$ cat src/rtl/dclk_rx_pkg.sv
// dclk_rx_pkg
//   Shared sizes and state encoding for the serial link receiver.
//   HDR_SZ, PL_SZ, ADDR_SZ : flit field sizes; FLIT_W is their sum.
//   CNT_W                  : width of the receive bit counter.
//   rx_state_e             : receiver state encoding (IDLE/RECV/HOLD).
package dclk_rx_pkg;

   localparam int HDR_SZ  = 2;
   localparam int PL_SZ   = 8;
   localparam int ADDR_SZ = 4;
   localparam int FLIT_W  = HDR_SZ + PL_SZ + ADDR_SZ;
   localparam int CNT_W   = $clog2(FLIT_W);

   typedef enum logic [1:0] {
      RX_IDLE = 2'd0,
      RX_RECV = 2'd1,
      RX_HOLD = 2'd2
   } rx_state_e;

endpackage

$ cat src/rtl/dclk_rx_bit_sync.sv
// dclk_rx_bit_sync
//   Two-flop synchroniser for a single asynchronous bit. Used on the
//   receiver's serial line and reusable for the transmitter's busy input.
//   clk   : destination clock
//   reset : synchronous, active-high; clears both flops
//   d     : asynchronous input
//   q     : synchronised output (second flop)
module dclk_rx_bit_sync (
   input  logic clk,
   input  logic reset,
   input  logic d,
   output logic q
);

   logic meta;

   always_ff @(posedge clk) begin
      if (reset) begin
         meta <= 1'b0;
         q    <= 1'b0;
      end else begin
         meta <= d;
         q    <= meta;
      end
   end

endmodule

$ cat src/rtl/dclk_rx.sv
// dclk_rx
//   Serial-to-parallel link receiver. Detects a start bit on serial_in,
//   shifts in one flit LSB first and offers it with a valid/ack handshake.
//   channel_busy back-pressures the transmitter while a frame is in flight
//   or a flit is held.
//
//   Build option: DCLK_RX_SYNC_EN -- when defined, serial_in goes through a
//   2-flop synchroniser (all sampling moves 2 cycles later). When undefined,
//   serial_in is sampled directly (transmitter must share clk).
//
//   Handshake: parallel_out is stable while valid is high; the flit is
//   consumed on a clock edge where valid and ack are both high. ack without
//   valid has no effect.
//
//   Ports
//   clk          : receiver clock
//   reset        : synchronous, active-high
//   serial_in    : link line, idle low; start bit, then FLIT_W bits LSB first
//   channel_busy : registered; high while receiving or holding a flit
//   parallel_out : received flit
//   valid        : flit available
//   ack          : consumer takes the flit
//   frame_err    : one-cycle pulse if the line is high right after the last bit
//   rx_state     : current receiver state, for observation
module dclk_rx
   import dclk_rx_pkg::*;
#(
   parameter string port = "unknown"
) (
   input  logic              clk,
   input  logic              reset,
   input  logic              serial_in,
   output logic              channel_busy,
   output logic [FLIT_W-1:0] parallel_out,
   output logic              valid,
   input  logic              ack,
   output logic              frame_err,
   output rx_state_e         rx_state
);

   localparam int W = FLIT_W;

   logic             s;
   rx_state_e        state, state_next;
   logic [CNT_W-1:0] cnt;
   logic [W-1:0]     shreg;
   logic [W-1:0]     shift_next;
   logic             first_hold;
   logic             start_hit;
   logic             last_bit;
   logic             take;

`ifdef DCLK_RX_SYNC_EN
   dclk_rx_bit_sync u_line_sync (
      .clk   (clk),
      .reset (reset),
      .d     (serial_in),
      .q     (s)
   );
`else
   assign s = serial_in;
`endif

   assign shift_next = {s, shreg[W-1:1]};
   assign rx_state   = state;

   always_ff @(posedge clk) begin
      if (reset) state <= RX_IDLE;
      else       state <= state_next;
   end

   always_comb begin
      state_next = state;
      start_hit  = 1'b0;
      last_bit   = 1'b0;
      take       = 1'b0;
      case (state)
         RX_IDLE: begin
            if (s) begin
               state_next = RX_RECV;
               start_hit  = 1'b1;
            end
         end
         RX_RECV: begin
            if (cnt == CNT_W'(W - 1)) begin
               state_next = RX_HOLD;
               last_bit   = 1'b1;
            end
         end
         RX_HOLD: begin
            // The line is not watched for a start here; the held flit must
            // be consumed before another frame may begin.
            if (ack && valid) begin
               state_next = RX_IDLE;
               take       = 1'b1;
            end
         end
         default: state_next = RX_IDLE;
      endcase
   end

   always_ff @(posedge clk) begin
      if (reset) begin
         cnt          <= '0;
         shreg        <= '0;
         parallel_out <= '0;
         valid        <= 1'b0;
         channel_busy <= 1'b0;
         frame_err    <= 1'b0;
         first_hold   <= 1'b0;
      end else begin
         // A well-formed frame leaves the line low after the last data bit;
         // only the first HOLD cycle is checked.
         frame_err <= (state == RX_HOLD) && first_hold && s;

         if (start_hit) begin
            cnt          <= '0;
            channel_busy <= 1'b1;
         end

         if (state == RX_RECV) begin
            shreg <= shift_next;
            if (last_bit) begin
               parallel_out <= shift_next;
               valid        <= 1'b1;
               first_hold   <= 1'b1;
            end else begin
               // Counter stops at W-1; it is cleared by the next start.
               cnt <= cnt + CNT_W'(1);
            end
         end

         if (state == RX_HOLD) begin
            first_hold <= 1'b0;
         end

         if (take) begin
            valid        <= 1'b0;
            channel_busy <= 1'b0;
         end
      end
   end

endmodule

$ cat config.mk
export PLATFORM = ihp-sg13g2
export DESIGN_NAME = dclk_rx
export DESIGN_NICKNAME = d
export VERILOG_FILES = /design/src/rtl/dclk_rx_pkg.sv /design/src/rtl/dclk_rx_bit_sync.sv /design/src/rtl/dclk_rx.sv
export SDC_FILE = /design/constraint.sdc
export NUM_CORES = 1
export LEC_CHECK = 0
export BUFFER_PORTS_ARGS = -buffer_cell sg13g2_buf_2
export CAP_MARGIN = 0
export CORE_UTILIZATION = 56
export CTS_CLUSTER_DIAMETER = 150
export DETAILED_ROUTE_END_ITERATION = 7
export PLACE_DENSITY = 0.81
export SLEW_MARGIN = 20
export SYNTH_ARGS = -nofsm -noshare
export SYNTH_HDL_FRONTEND = slang
export SYNTH_SLANG_ARGS = --single-unit
export TNS_END_PERCENT = 1
$ cat constraint.sdc
create_clock -name clk -period 1.3 [get_ports clk]
set_input_delay 0.13 -clock clk [delete_from_list [all_inputs] [get_ports clk]]
set_output_delay 0.13 -clock clk [all_outputs]
set_load 0.01 [all_outputs]
Word-level counts from Yosys, hierarchy flattened
Index checks and enable logic that the tools add are counted.

word-level totals
  input bits = 4
  flip-flop bits (word level) = 38
  memory bits (read-only) = 0
  memories = 0
  bits in writable memories = 0
  output and inout port bits = 19
  latch bits = 0
  logic and storage cells = 36

operators by class
  order comparisons = 0
  equality and inequality tests = 6
  multiplexer cells = 13
  bitwise logic cells = 0
  divide/modulo/power cells = 0
  reduce and logical (&&, ||, !) cells = 8
  $add $sub $neg = 1
  shift operators = 0
  $mul = 0

operators by type and width
  kind                                                                   count
  4-bit two-way mux                                                      3
  1-bit two-way mux                                                      6
  2-bit two-way mux                                                      3
  2-bit inequality test, second input constant                           3
  2-bit case mux with 3 select lines                                     1
  4-bit by 1-bit adder with 4-bit output, second input constant          1
  4-bit equality test, second input constant                             1
  2-bit OR reduction                                                     2
  1-bit logical AND                                                      3
  3-bit AND reduction                                                    1
  2-bit by 1-bit equality test with 1-bit output, second input constant  1
  2-bit equality test, second input constant                             1
  2-bit zero test                                                        1
  2-bit AND reduction                                                    1

Longest topological paths before layout
Gate-level depths: netlist (run 1).

  word-level depth = 5
  mapped depth = 6
  gate-level depth less buffers = 4

Worst setup path after synthesis (run 1)
No wires, ideal clock.

  kind = flip-flop to flip-flop
  start = reg state[1], in the netlist rx_state[1]
  end = reg parallel_out[13]
  cell stages (with the launch flop) = 7
  period minus slack after synthesis = 1024 ps
  library setup time = 126 ps
  setup slack = 276 ps
  data required time = 1174 ps
  arrival time = 898 ps
  buffers on the path = 2
  cells stage by stage = dfrbpq_1 buf_2 nand2b_2 nor4_2 buf_1 nand2b_1 a21oi_1

on the way
  longest elaborated chain between the ends = 3

ends and longest elaborated chain
  item                                              RTL line                       RTL
  start, declared                                   dclk_rx.sv:44                  rx_state_e state, state_next;
  start signal, assigned                            dclk_rx.sv:69                  else state <= state_next;
  2-bit by 1-bit equality test with 1-bit output *  dclk_rx.sv:77, dclk_rx.sv:121
  1-bit two-way mux                                 dclk_rx.sv:77                  case (state)
  2-bit AND reduction (no line) *                   -
  end signal, assigned                              dclk_rx.sv:124                 parallel_out <= shift_next;
  end, declared                                     dclk_rx.sv:34                  output logic [FLIT_W-1:0] parallel_out,

Mark *: on every way between the ends. The rest lies on a longest branch, timed or not.
A chain may end at the register's enable or synchronous reset.

Worst setup path in the final report (run 1)
  start = reg state[0], in the netlist rx_state[0]
  end = reg parallel_out[6]

The elaborated chain is that of the path after synthesis.

==> results of run 1 <==
==> worst reg2reg max path, stage by stage, from the launching register on <==
cell and delay (ns):
dfrbpq_1 0.25, nand2b_2 0.08, nor4_2 0.33, buf_1 0.22, nand2b_1 0.10, a21oi_1 0.06
==> synthesized netlist by cell type <==
library cell | number | area [um^2]
nor2_1 | 2 | 14.5
or2_1 | 1 | 9.07
buf_1 | 7 | 50.8
buf_2 | 3 | 27.2
o21ai_1 | 5 | 45.4
a21oi_1 | 34 | 308
nand2b_2 | 1 | 14.5
a221oi_1 | 1 | 14.5
tiehi | 1 | 7.26
nor2b_1 | 1 | 9.07
nand4_1 | 1 | 10.9
or3_1 | 1 | 12.7
nand2_1 | 44 | 319
nand2b_1 | 17 | 154
a21o_1 | 1 | 12.7
mux2_1 | 2 | 36.3
nand3_1 | 3 | 27.2
dfrbpq_1 | 37 | 1810
nor3_1 | 2 | 18.1
nor4_2 | 1 | 21.8
inv_1 | 5 | 27.2
==> power by group <==
part	internal (W)	switching [W]
Combinational	0.0000200	0.0000515
Sequential	0.00155	0.00000789
Clock	0.000260	0.000248
Total	0.00183	0.000307
==> worst paths after layout <==
kind              slack, ns         endpoint  cells after the start        start
hold / removal         0.08  parallel_out[5]                      2        reset
hold reg to reg        0.29        frame_err                      2   first_hold
setup / recovery       0.13  parallel_out[6]                      5  rx_state[0]
setup reg to reg       0.13  parallel_out[6]                      5  rx_state[0]
==> area by class of cell <==
cell class                      instances  share of cell area (%)
Sequential cell                        37                    50.4
Multi-Input combinational cell        117                    28.6
Timing Repair Buffer                   38                    8.77
Tie cell                               37                    7.46
Clock buffer                            9                    3.63
Inverter                                5                   0.756
Clock inverter                          3                   0.454
==> metal layers <==
metal	part of all wire (%)	track usage, %	up-vias
Metal1	-	-	703
Metal2	61	17.9	563
Metal3	37	7.98	28
Metal4	2.3	0	0
Metal5	0	0	-
==> registers in the layout, summed over array words and instances (netlist names) <==
name / cells
cnt: 4
channel_busy: 1
frame_err: 1
shreg: 13
rx_state: 2
valid: 1
parallel_out: 14
first_hold: 1
==> cell usage in the layout, fill, tap and decap left out, drive strengths merged <==
cell type,n
tiehi,37
a21oi,34
nor4,1
or3,1
a21o,1
nor3,2
mux2,2
nand2b,18
buf,47
or2,1
nand4,1
nor2b,1
dfrbpq,37
nor2,2
nand2,44
nand3,3
a221oi,1
o21ai,5
inv,8
==> through the flow <==
stage          instances  util, %  hold WS, ns  power, W  setup slack, ns
6_report             246     73.5       0.0765   0.00214            0.126
5_1_grt              246     73.5       0.0714   0.00221          0.00737
4_1_cts              246     73.5       0.0733   0.00215            0.137
3_5_place_dp         234     70.5        0.273   0.00164            0.151
3_3_place_gp         234     70.5        0.277   0.00164            0.244
2_1_floorplan        206        -        0.236   0.00162            0.276
==> kinds of logic after synthesis <==
group / after synthesis / synth area share (%)
other: 1 / 0.246
AO/OA/AOI/OAI: 41 / 12.9
multiplexers: 2 / 1.23
AND/OR/NAND/NOR: 74 / 20.7
flip-flops: 37 / 61.4
buffers and inverters: 15 / 3.56
==> impl_metrics.csv, run 1 <==
group,metric,value,unit
worst_setup_path,arrival,1.27,ns
worst_hold_path,hold_class,"input pin to flip-flop",
synthesis,syn_inst,170,
timing,min_period,1.17,ns
layout,multi_input_area,1030,um^2
routing,wl_metal4,105,um
floorplanning,rows,18,
routing,vias_per_cell,5.26,
layout,fillers,235,
worst_setup_path,cp-end-kind,"flip-flop",
placed_design,portBuffers,22,
cts,cts_tree,"done",
floorplanning,nWellTaps,0,
cts,cts-buffers-inserted,9,
layout,stdcell_area,3600,um^2
power_and_ir_drop,p_per_area,594,nW/um^2
cts,clkSinkCount,37,
worst_setup_path,worstPathRequired,1.40,ns
routing,drtIter0Drc,37,
layout,regArea,1810,um^2
floorplanning,die_area,11600,um^2
global_routing,grt_max_degree,9,
global_routing,grt_pass1_wl,7490,um
layout,nets,249,
floorplanning,boundaryPins,23,
timing,drv_fanout,0,
synthesis,ys_warn_count,1,
synthesis,synth.distinct_cells,21,
global_routing,grt_overflow,0,
global_routing,grt_antenna_before_repair,0,
worst_setup_path,crit_chain,"nand2b_2, nor4_2, buf_1, nand2b_1, a21oi_1",
timing,rsz0062_at_grt,"no",
floorplanning,start_util,60.3,%
worst_setup_path,critPathMaxFanout,8,
timing,worst_pin_slew,0.367,ns
power_and_ir_drop,irDropWorstVdd,4450,uV
floorplanning,core,4900,um^2
placed_design,dpl.hpwl,3540,um
timing,max_freq,0.852,GHz
global_routing,grt_pass1_vias,1278,
layout,drive_gt1_share,13.4,%
placed_design,postPlaceCellArea,3450,um^2
layout,antenna_cells,0,
floorplanning,die_h,108,um
cts,htreeDepth,3,
worst_setup_path,critPathKind,"flip-flop to flip-flop",
timing,slew-limit-headroom,85.4,%
cts,worstSkewPairLatency,0.22,ns
synthesis,synth_area_per_cell,17.4,um^2
global_routing,track_usage,6.15,%
timing,setup_viol,0,
worst_setup_path,cp_num_buf_inv,1,
worst_setup_path,slowest_stage,"nor4_2",
routing,drc,0,
status,status,"completed",
timing,tns,0,ns
cts,cts_max_path_buffers,2,
cts,post-cts-setup-buffers,0,
flow_run,cap_violations,0,
routing,wl_metal2,2760,um
routing,wirelength,4550,um
routing,drt_first_pass_iters,4,
layout,area_delta_synth_final,21.9,%
worst_setup_path,worstSetupStartpointType,"flip-flop",
timing,hold_viol,0,
timing,skew,0.00413,ns
routing,wl_metal3,1690,um
worst_setup_path,path_delay_family,"simple AND/OR/NAND/NOR gates",
synthesis,ys_seq_elements,37,
floorplanning,die_x,108,um
cts,root_buffer,"buf_4",
synthesis,syn_area,2950,um^2
worst_setup_path,slowest_delay,0.33,ns
cts,path_clk_slew,0.04,ns
power_and_ir_drop,leakage,96.0,nW
timing,slew_viol_final,0,
routing,wl_per_cell,18.5,um
routing,vias,1294,
cts,cts_resized,0,
synthesis,ys_seq_area_share,61.4,%
cts,holdBufCountCts,0,
timing,fin_crit_sh,90.3,%
routing,ant_nets,0,
placed_design,gp_congestion,0.457,
Power figures use the tool's default switching activity.
==> inputs of run 2 (changes only) <==
--- a/config.mk
+++ b/config.mk
@@ -7,12 +7,11 @@
 export LEC_CHECK = 0
 export BUFFER_PORTS_ARGS = -buffer_cell sg13g2_buf_2
 export CAP_MARGIN = 0
-export CORE_UTILIZATION = 56
+export CORE_UTILIZATION = 57
 export CTS_CLUSTER_DIAMETER = 150
 export DETAILED_ROUTE_END_ITERATION = 7
-export PLACE_DENSITY = 0.81
+export PLACE_DENSITY = 0.82
 export SLEW_MARGIN = 20
 export SYNTH_ARGS = -nofsm -noshare
 export SYNTH_HDL_FRONTEND = slang
 export SYNTH_SLANG_ARGS = --single-unit
-export TNS_END_PERCENT = 1
==> constraint.sdc (replaced) <==
create_clock -name clk -period 1.5 [get_ports clk]
set_input_delay 0.15 -clock clk [delete_from_list [all_inputs] [get_ports clk]]
set_output_delay 0.15 -clock clk [all_outputs]
set_load 0.01 [all_outputs]
==> run 2 against run 1 <==
Net effect: clock power fell by 14%; cell area unchanged; global-route usage rose by 0.22 points; sequential share of layout area is the same; power decreased by 13%; clock skew hardly changed; sequential power down 13%; register-to-register slack better by 0.15 ns; via count is 0.62% lower; non-clock buffer count unchanged; critical endpoint unchanged; largest power group unchanged.
==> impl_metrics.csv, run 2 (synthesized netlist as in run 1, its figures left out) <==
group,metric,value,unit
status,status,"completed",
power_and_ir_drop,internal_power,0.00159,W
routing,drt_first_pass_iters,4,
worst_setup_path,worstSetupStartpointType,"flip-flop",
routing,wl_per_cell,18.9,um
worst_setup_path,reg2reg_depth,5,
timing,setup_slack,0.277,ns
cts,htreeDepth,3,
floorplanning,rows,18,
layout,drive_gt1_share,13.4,%
timing,slew_viol_final,0,
cts,root_buffer,"buf_4",
cts,cts_max_path_buffers,2,
cts,path_clk_slew,0.04,ns
cts,cts_tree,"done",
floorplanning,die_x,107,um
timing,min_period,1.22,ns
routing,drc,0,
power_and_ir_drop,leakage,96.0,nW
layout,largest_reg_flops,14,
global_routing,grt_max_degree,9,
global_routing,track_usage,6.37,%
worst_setup_path,reg2reg_from,"cnt[0]",
routing,wl_metal3,1810,um
timing,rsz0062_at_grt,"no",
cts,worstSkewPairLatency,0.22,ns
cts,post-cts-setup-buffers,0,
worst_setup_path,r2r-end,"parallel_out[6]",
timing,slew-limit-headroom,84.7,%
layout,final_cell_mix,"nand2_1, dfrbpq_1, tiehi",
cts,clkSinkCount,37,
layout,regArea,1810,um^2
power_and_ir_drop,p_switching,0.000265,W
floorplanning,nWellTaps,0,
power_and_ir_drop,p_per_area,514,nW/um^2
placed_design,pre_cts_ws,0.290,ns
layout,post-route-util,74.0,%
routing,ant_nets,0,
power_and_ir_drop,irDropWorstVdd,1950,uV
power_and_ir_drop,p_clk_share,23.7,%
timing,tns,0,ns
placed_design,portBuffers,22,
floorplanning,boundaryPins,23,
placed_design,gp_congestion,0.464,
routing,wl_metal4,136,um
worst_setup_path,worstPathRequired,1.59,ns
global_routing,grt_antenna_before_repair,0,
routing,wirelength,4650,um
global_routing,grt_pass1_wl,7830,um
worst_setup_path,r2r_slack,0.28,ns
cts,cts-buffers-inserted,9,
layout,top_register,"parallel_out",
timing,fin_crit_sh,81.5,%
floorplanning,die_h,107,um
routing,drtIter0Drc,87,
worst_setup_path,cp-endpoint,"parallel_out[6]",
timing,worst_pin_slew,0.385,ns
floorplanning,start_util,60.7,%
floorplanning,die_area,11400,um^2
cts,cts_resized,0,
timing,setup_viol,0,
timing,skew,0.00407,ns
cts,holdBufCountCts,0,
layout,multi_input_area,1030,um^2
layout,final_common_cell,"nand2_1",
worst_setup_path,cp-startpoint,"cnt[0]",
power_and_ir_drop,switching_share,14.3,%
global_routing,grt_overflow,0,
worst_setup_path,critPathMaxFanout,8,
worst_setup_path,cp-end-kind,"flip-flop",
layout,area_delta_synth_final,21.9,%
global_routing,grt_pass1_vias,1299,
flow_run,cap_violations,0,
floorplanning,core,4870,um^2
placed_design,postPlaceCellArea,3450,um^2
layout,antenna_cells,0,
routing,vias_per_cell,5.23,
layout,stdcell_area,3600,um^2
power_and_ir_drop,combPwrFrac,3.3,%
timing,drv_fanout,0,
timing,hold_viol,0,
layout,reg_top3,"parallel_out: 14 flops, shreg: 13 flops, cnt: 4 flops",
routing,vias,1286,
worst_setup_path,arrival,1.32,ns
worst_hold_path,hold_class,"input pin to flip-flop",
timing,max_freq,0.818,GHz
routing,wl_metal2,2700,um
layout,fillers,216,
layout,nets,249,
power_and_ir_drop,total_power,0.00185,W
placed_design,dpl.hpwl,3640,um
worst_setup_path,critPathKind,"flip-flop to flip-flop",
power_and_ir_drop,pwr-share-seq,73.0,%
==> run 2: cell counts in the layout (fill, tap and decap cells not counted) <==
No cell type changed its count.
==> run 2: worst max-delay path: stages, from the launching register on <==
cell and delay, ns:
dfrbpq_1 0.25, inv_1 0.09, nor4_2 0.36, buf_1 0.24, nand2_1 0.09, a21oi_1 0.07
==> run 2: routing by layer <==
metal   vias up  part of all wire (%)  global-route usage, %
Metal1      701                     -                      -
Metal2      554                    58                   17.7
Metal3       31                    39                   8.90
Metal4        0                   2.9                      0
Metal5        -                     0                      0
==> run 2: final cells by class <==
class,count,area share [%]
Clock buffer,9,3.63
Clock inverter,3,0.454
Inverter,5,0.756
Multi-Input combinational cell,117,28.6
Sequential cell,37,50.4
Tie cell,37,7.46
Timing Repair Buffer,38,8.77
==> run 2: metrics by stage <==
stage               instances  hold slack (ns)
floorplan                 206            0.256
global placement          234            0.274
detailed placement        234            0.273
CTS                       246           0.0750
global route              246           0.0709
finish                    246           0.0834
==> run 2: how the worst min path moves through the flow <==
stage,cells past startpoint,end,slack [ns],from
6_report,2,channel_busy,0.08,reset
5_1_grt,2,channel_busy,0.07,reset
4_1_cts,2,channel_busy,0.08,reset
3_5_place_dp,2,frame_err,0.27,first_hold
3_3_place_gp,2,frame_err,0.27,first_hold
2_1_floorplan,2,parallel_out[13],0.26,serial_in
==> run 2: power by group through the flow <==
stage               Clock, W  Combinational, W  Sequential, W
floorplan                  0         0.0000398        0.00137
global placement           0         0.0000576        0.00137
CTS                 0.000452         0.0000600        0.00135
global route        0.000491         0.0000703        0.00135
finish              0.000439         0.0000616        0.00135
detailed placement         0         0.0000599        0.00137
==> inputs of run 3 (changes only) <==
--- a/config.mk
+++ b/config.mk
@@ -5,12 +5,13 @@
 export SDC_FILE = /design/constraint.sdc
 export NUM_CORES = 1
 export LEC_CHECK = 0
+export ABC_AREA = 1
 export BUFFER_PORTS_ARGS = -buffer_cell sg13g2_buf_2
 export CAP_MARGIN = 0
-export CORE_UTILIZATION = 57
+export CORE_UTILIZATION = 50
 export CTS_CLUSTER_DIAMETER = 150
 export DETAILED_ROUTE_END_ITERATION = 7
-export PLACE_DENSITY = 0.82
+export PLACE_DENSITY = 0.76
 export SLEW_MARGIN = 20
 export SYNTH_ARGS = -nofsm -noshare
 export SYNTH_HDL_FRONTEND = slang
==> constraint.sdc (replaced) <==
create_clock -name clk -period 1.1 [get_ports clk]
set_input_delay 0.11 -clock clk [delete_from_list [all_inputs] [get_ports clk]]
set_output_delay 0.11 -clock clk [all_outputs]
set_load 0.01 [all_outputs]
==> run 3 against run 2 <==
Net effect: fmax up 24%; cell area rose by 1.9%; synthesized area stayed put; flip-flop and latch count unchanged; via count increased by 1.3%; critical path type unchanged; largest cell class unchanged; largest power group unchanged; highest routed layer unchanged.
==> impl_metrics.csv, run 3 <==
group,metric,value,unit
status,status,"completed",
routing,wl_per_cell,18.9,um
synthesis,synth.distinct_cells,20,
floorplanning,core,5480,um^2
timing,drv_fanout,0,
power_and_ir_drop,p_switching,0.000408,W
timing,worst_pin_slew,0.274,ns
cts,clkSinkCount,37,
synthesis,synthTopCellsByArea,"dfrbpq_1, a21oi_1, nand2_1, nand3_1, nand4_1",
worst_setup_path,critPathMaxFanout,7,
global_routing,grt_pass1_vias,1306,
global_routing,grt_overflow,0,
synthesis,syn_inst,174,
worst_setup_path,critPathKind,"flip-flop to flip-flop",
routing,ant_nets,0,
routing,wirelength,4860,um
global_routing,grt.busiest_layer,"Metal2",
layout,antenna_cells,0,
power_and_ir_drop,internal_power,0.00223,W
power_and_ir_drop,p_per_area,720,nW/um^2
cts,worstSkewPairLatency,0.22,ns
routing,drt_first_pass_iters,4,
power_and_ir_drop,leakage,124,nW
worst_setup_path,worstPathRequired,1.20,ns
synthesis,ys_warn_count,1,
cts,cts_max_path_buffers,2,
synthesis,synth_most_common_cell,"dfrbpq_1",
flow_run,cap_violations,0,
floorplanning,rows,19,
layout,nets,260,
floorplanning,die_x,112,um
floorplanning,die_h,112,um
floorplanning,nWellTaps,0,
synthesis,syn_area,2950,um^2
synthesis,synth_xor_area_share,0,%
cts,cts-buffers-inserted,9,
synthesis,synth_largest_area_cell,"dfrbpq_1",
synthesis,ys_seq_elements,37,
worst_setup_path,worstSetupStartpointType,"flip-flop",
synthesis,synth-compound-area-share,10.8,%
placed_design,portBuffers,22,
global_routing,grtUsagemetal2,14.4,%
layout,fillers,297,
timing,hold_viol,0,
routing,drc,0,
cts,path_clk_slew,0.04,ns
synthesis,synth_top_area_share,61.4,%
timing,rsz0062_at_grt,"no",
synthesis,muxShareOfSynthArea,0,%
timing,max_freq,1.01,GHz
worst_setup_path,crit_chain,"inv_1, nor3_2, buf_1, buf_1, nand4_1, nand2_1",
routing,drtIter0Drc,105,
cts,htreeDepth,3,
cts,root_buffer,"buf_4",
global_routing,grt_max_degree,9,
power_and_ir_drop,switching_share,15.5,%
power_and_ir_drop,pwr-share-seq,72.0,%
floorplanning,boundaryPins,23,
placed_design,dpl.hpwl,3790,um
synthesis,synth_area_per_cell,17.0,um^2
worst_setup_path,crit_path_frequent_cell,"buf_1",
timing,min_period,0.989,ns
cts,holdBufCountCts,0,
cts,cts_tree,"done",
worst_setup_path,arrival,1.09,ns
timing,holdWs,0.0358,ns
global_routing,track_usage,5.75,%
layout,reg_top3,"parallel_out: 14 flops, shreg: 13 flops, cnt: 4 flops",
layout,top_register,"parallel_out",
timing,tns,0,ns
timing,slew_viol_final,0,
placed_design,gp_congestion,0.454,
synthesis,ys_seq_area_share,61.4,%
floorplanning,start_util,53.9,%
synthesis,ys_top_cells_by_count,"dfrbpq_1, nand2_1, a21oi_1, inv_1, nand3_1",
synthesis,synth-simple-area-share,21.0,%
global_routing,grt_use_metal4,0,%
worst_setup_path,slowest_delay,0.23,ns
timing,slew-limit-headroom,89.1,%
power_and_ir_drop,irDropWorstVdd,5360,uV
layout,largest_reg_flops,14,
timing,setup_viol,0,
global_routing,grt_antenna_before_repair,0,
timing,skew,0.00422,ns
timing,fin_crit_sh,90.0,%
synthesis,synth_comb_area_leader,"simple AND/OR/NAND/NOR gates",
synthesis,yosys_most_used_dff,"dfrbpq_1",
routing,vias,1303,
worst_setup_path,slowest_stage,"dfrbpq_1",
layout,drive_gt1_share,15.6,%
worst_setup_path,cp-end-kind,"flip-flop",
power_and_ir_drop,p_clk_share,22.8,%
routing,vias_per_cell,5.07,
power_and_ir_drop,combPwrFrac,5.2,%
global_routing,grtUsagemetal3,9.22,%
layout,area_delta_synth_final,24.2,%
worst_hold_path,hold_class,"input pin to flip-flop",
global_routing,grt_pass1_wl,7770,um
floorplanning,die_area,12500,um^2
layout,final_cell_mix,"dfrbpq_1, tiehi, buf_2",
## run 3: cell count changes after synthesis, moves of 2 or more
cell	previous run	this run
nand2_1	44	24
mux2_1	2	0
o21ai_1	5	14
nand3_1	3	17
nand2b_1	17	1
inv_1	5	20
a21oi_1	34	20
nand4_1	1	12
nor2_1	2	9
## run 3: cells by family after synthesis
group                  Yosys count
AOI/OAI and AO/OA               35
other                            1
buffers and inverters           30
and+or+nand+nor                 71
DFF                             37
## run 3: timing repair
item / CTS / global route
resized for setup: 0 / 3
hold endpoints to repair: 0 / 0
setup buffers: 0 / 4
endpoints found under the setup margin: 0 / 11
## run 3: final cells by class
cell class	instances	area (um^2)	share of cell area, %
Inverter	20	109	2.97
Clock inverter	3	16.3	0.445
Tie cell	37	269	7.32
Sequential cell	37	1810	49.4
Clock buffer	9	131	3.56
Multi-Input combinational cell	106	940	25.6
Timing Repair Buffer	45	392	10.7
## run 3: power by group through the flow
stage	Sequential, W	Combinational [W]	Clock (W)
2_1_floorplan	0.00192	0.0000868	0
3_3_place_gp	0.00192	0.000122	0
3_5_place_dp	0.00192	0.000127	0
4_1_cts	0.00190	0.000127	0.000629
5_1_grt	0.00190	0.000157	0.000684
6_report	0.00190	0.000137	0.000601
## run 3: critical path, delay by kind of cell (launching register included)
kind	cells	cell delay, ns
buffers and inverters	3	0.36
AND/OR/NAND/NOR	3	0.27
flip-flops	1	0.23
## run 3: path summary, 6_finish.rpt
| path | start | end | slack (ns) | depth (start not counted) |
|---|---|---|---|---|
| worst min register to register | first_hold | frame_err | 0.28 | 2 |
| worst min-delay path | reset | rx_state[0] | 0.04 | 2 |
| worst max-delay path | cnt[0] | parallel_out[7] | 0.11 | 6 |
| worst max register to register | cnt[0] | parallel_out[7] | 0.11 | 6 |
## run 3: metrics by stage
stage | utilization, % | power [W] | setup slack (ns) | instances | area, um^2
CTS | 66.3 | 0.00266 | 0.0952 | 253 | 3630
global placement | 63.6 | 0.00204 | 0.167 | 241 | 3490
detailed placement | 63.6 | 0.00205 | 0.113 | 241 | 3490
floorplan | - | 0.00200 | 0.220 | 210 | 3220
finish | 66.9 | 0.00264 | 0.111 | 257 | 3670
global route | 66.9 | 0.00275 | 0.0227 | 257 | 3670
## run 3: per-layer routing
layer,up-vias,wire (um)
Metal1,741,-
Metal2,539,2650
Metal3,23,2120
Metal4,0,85
Metal5,-,0
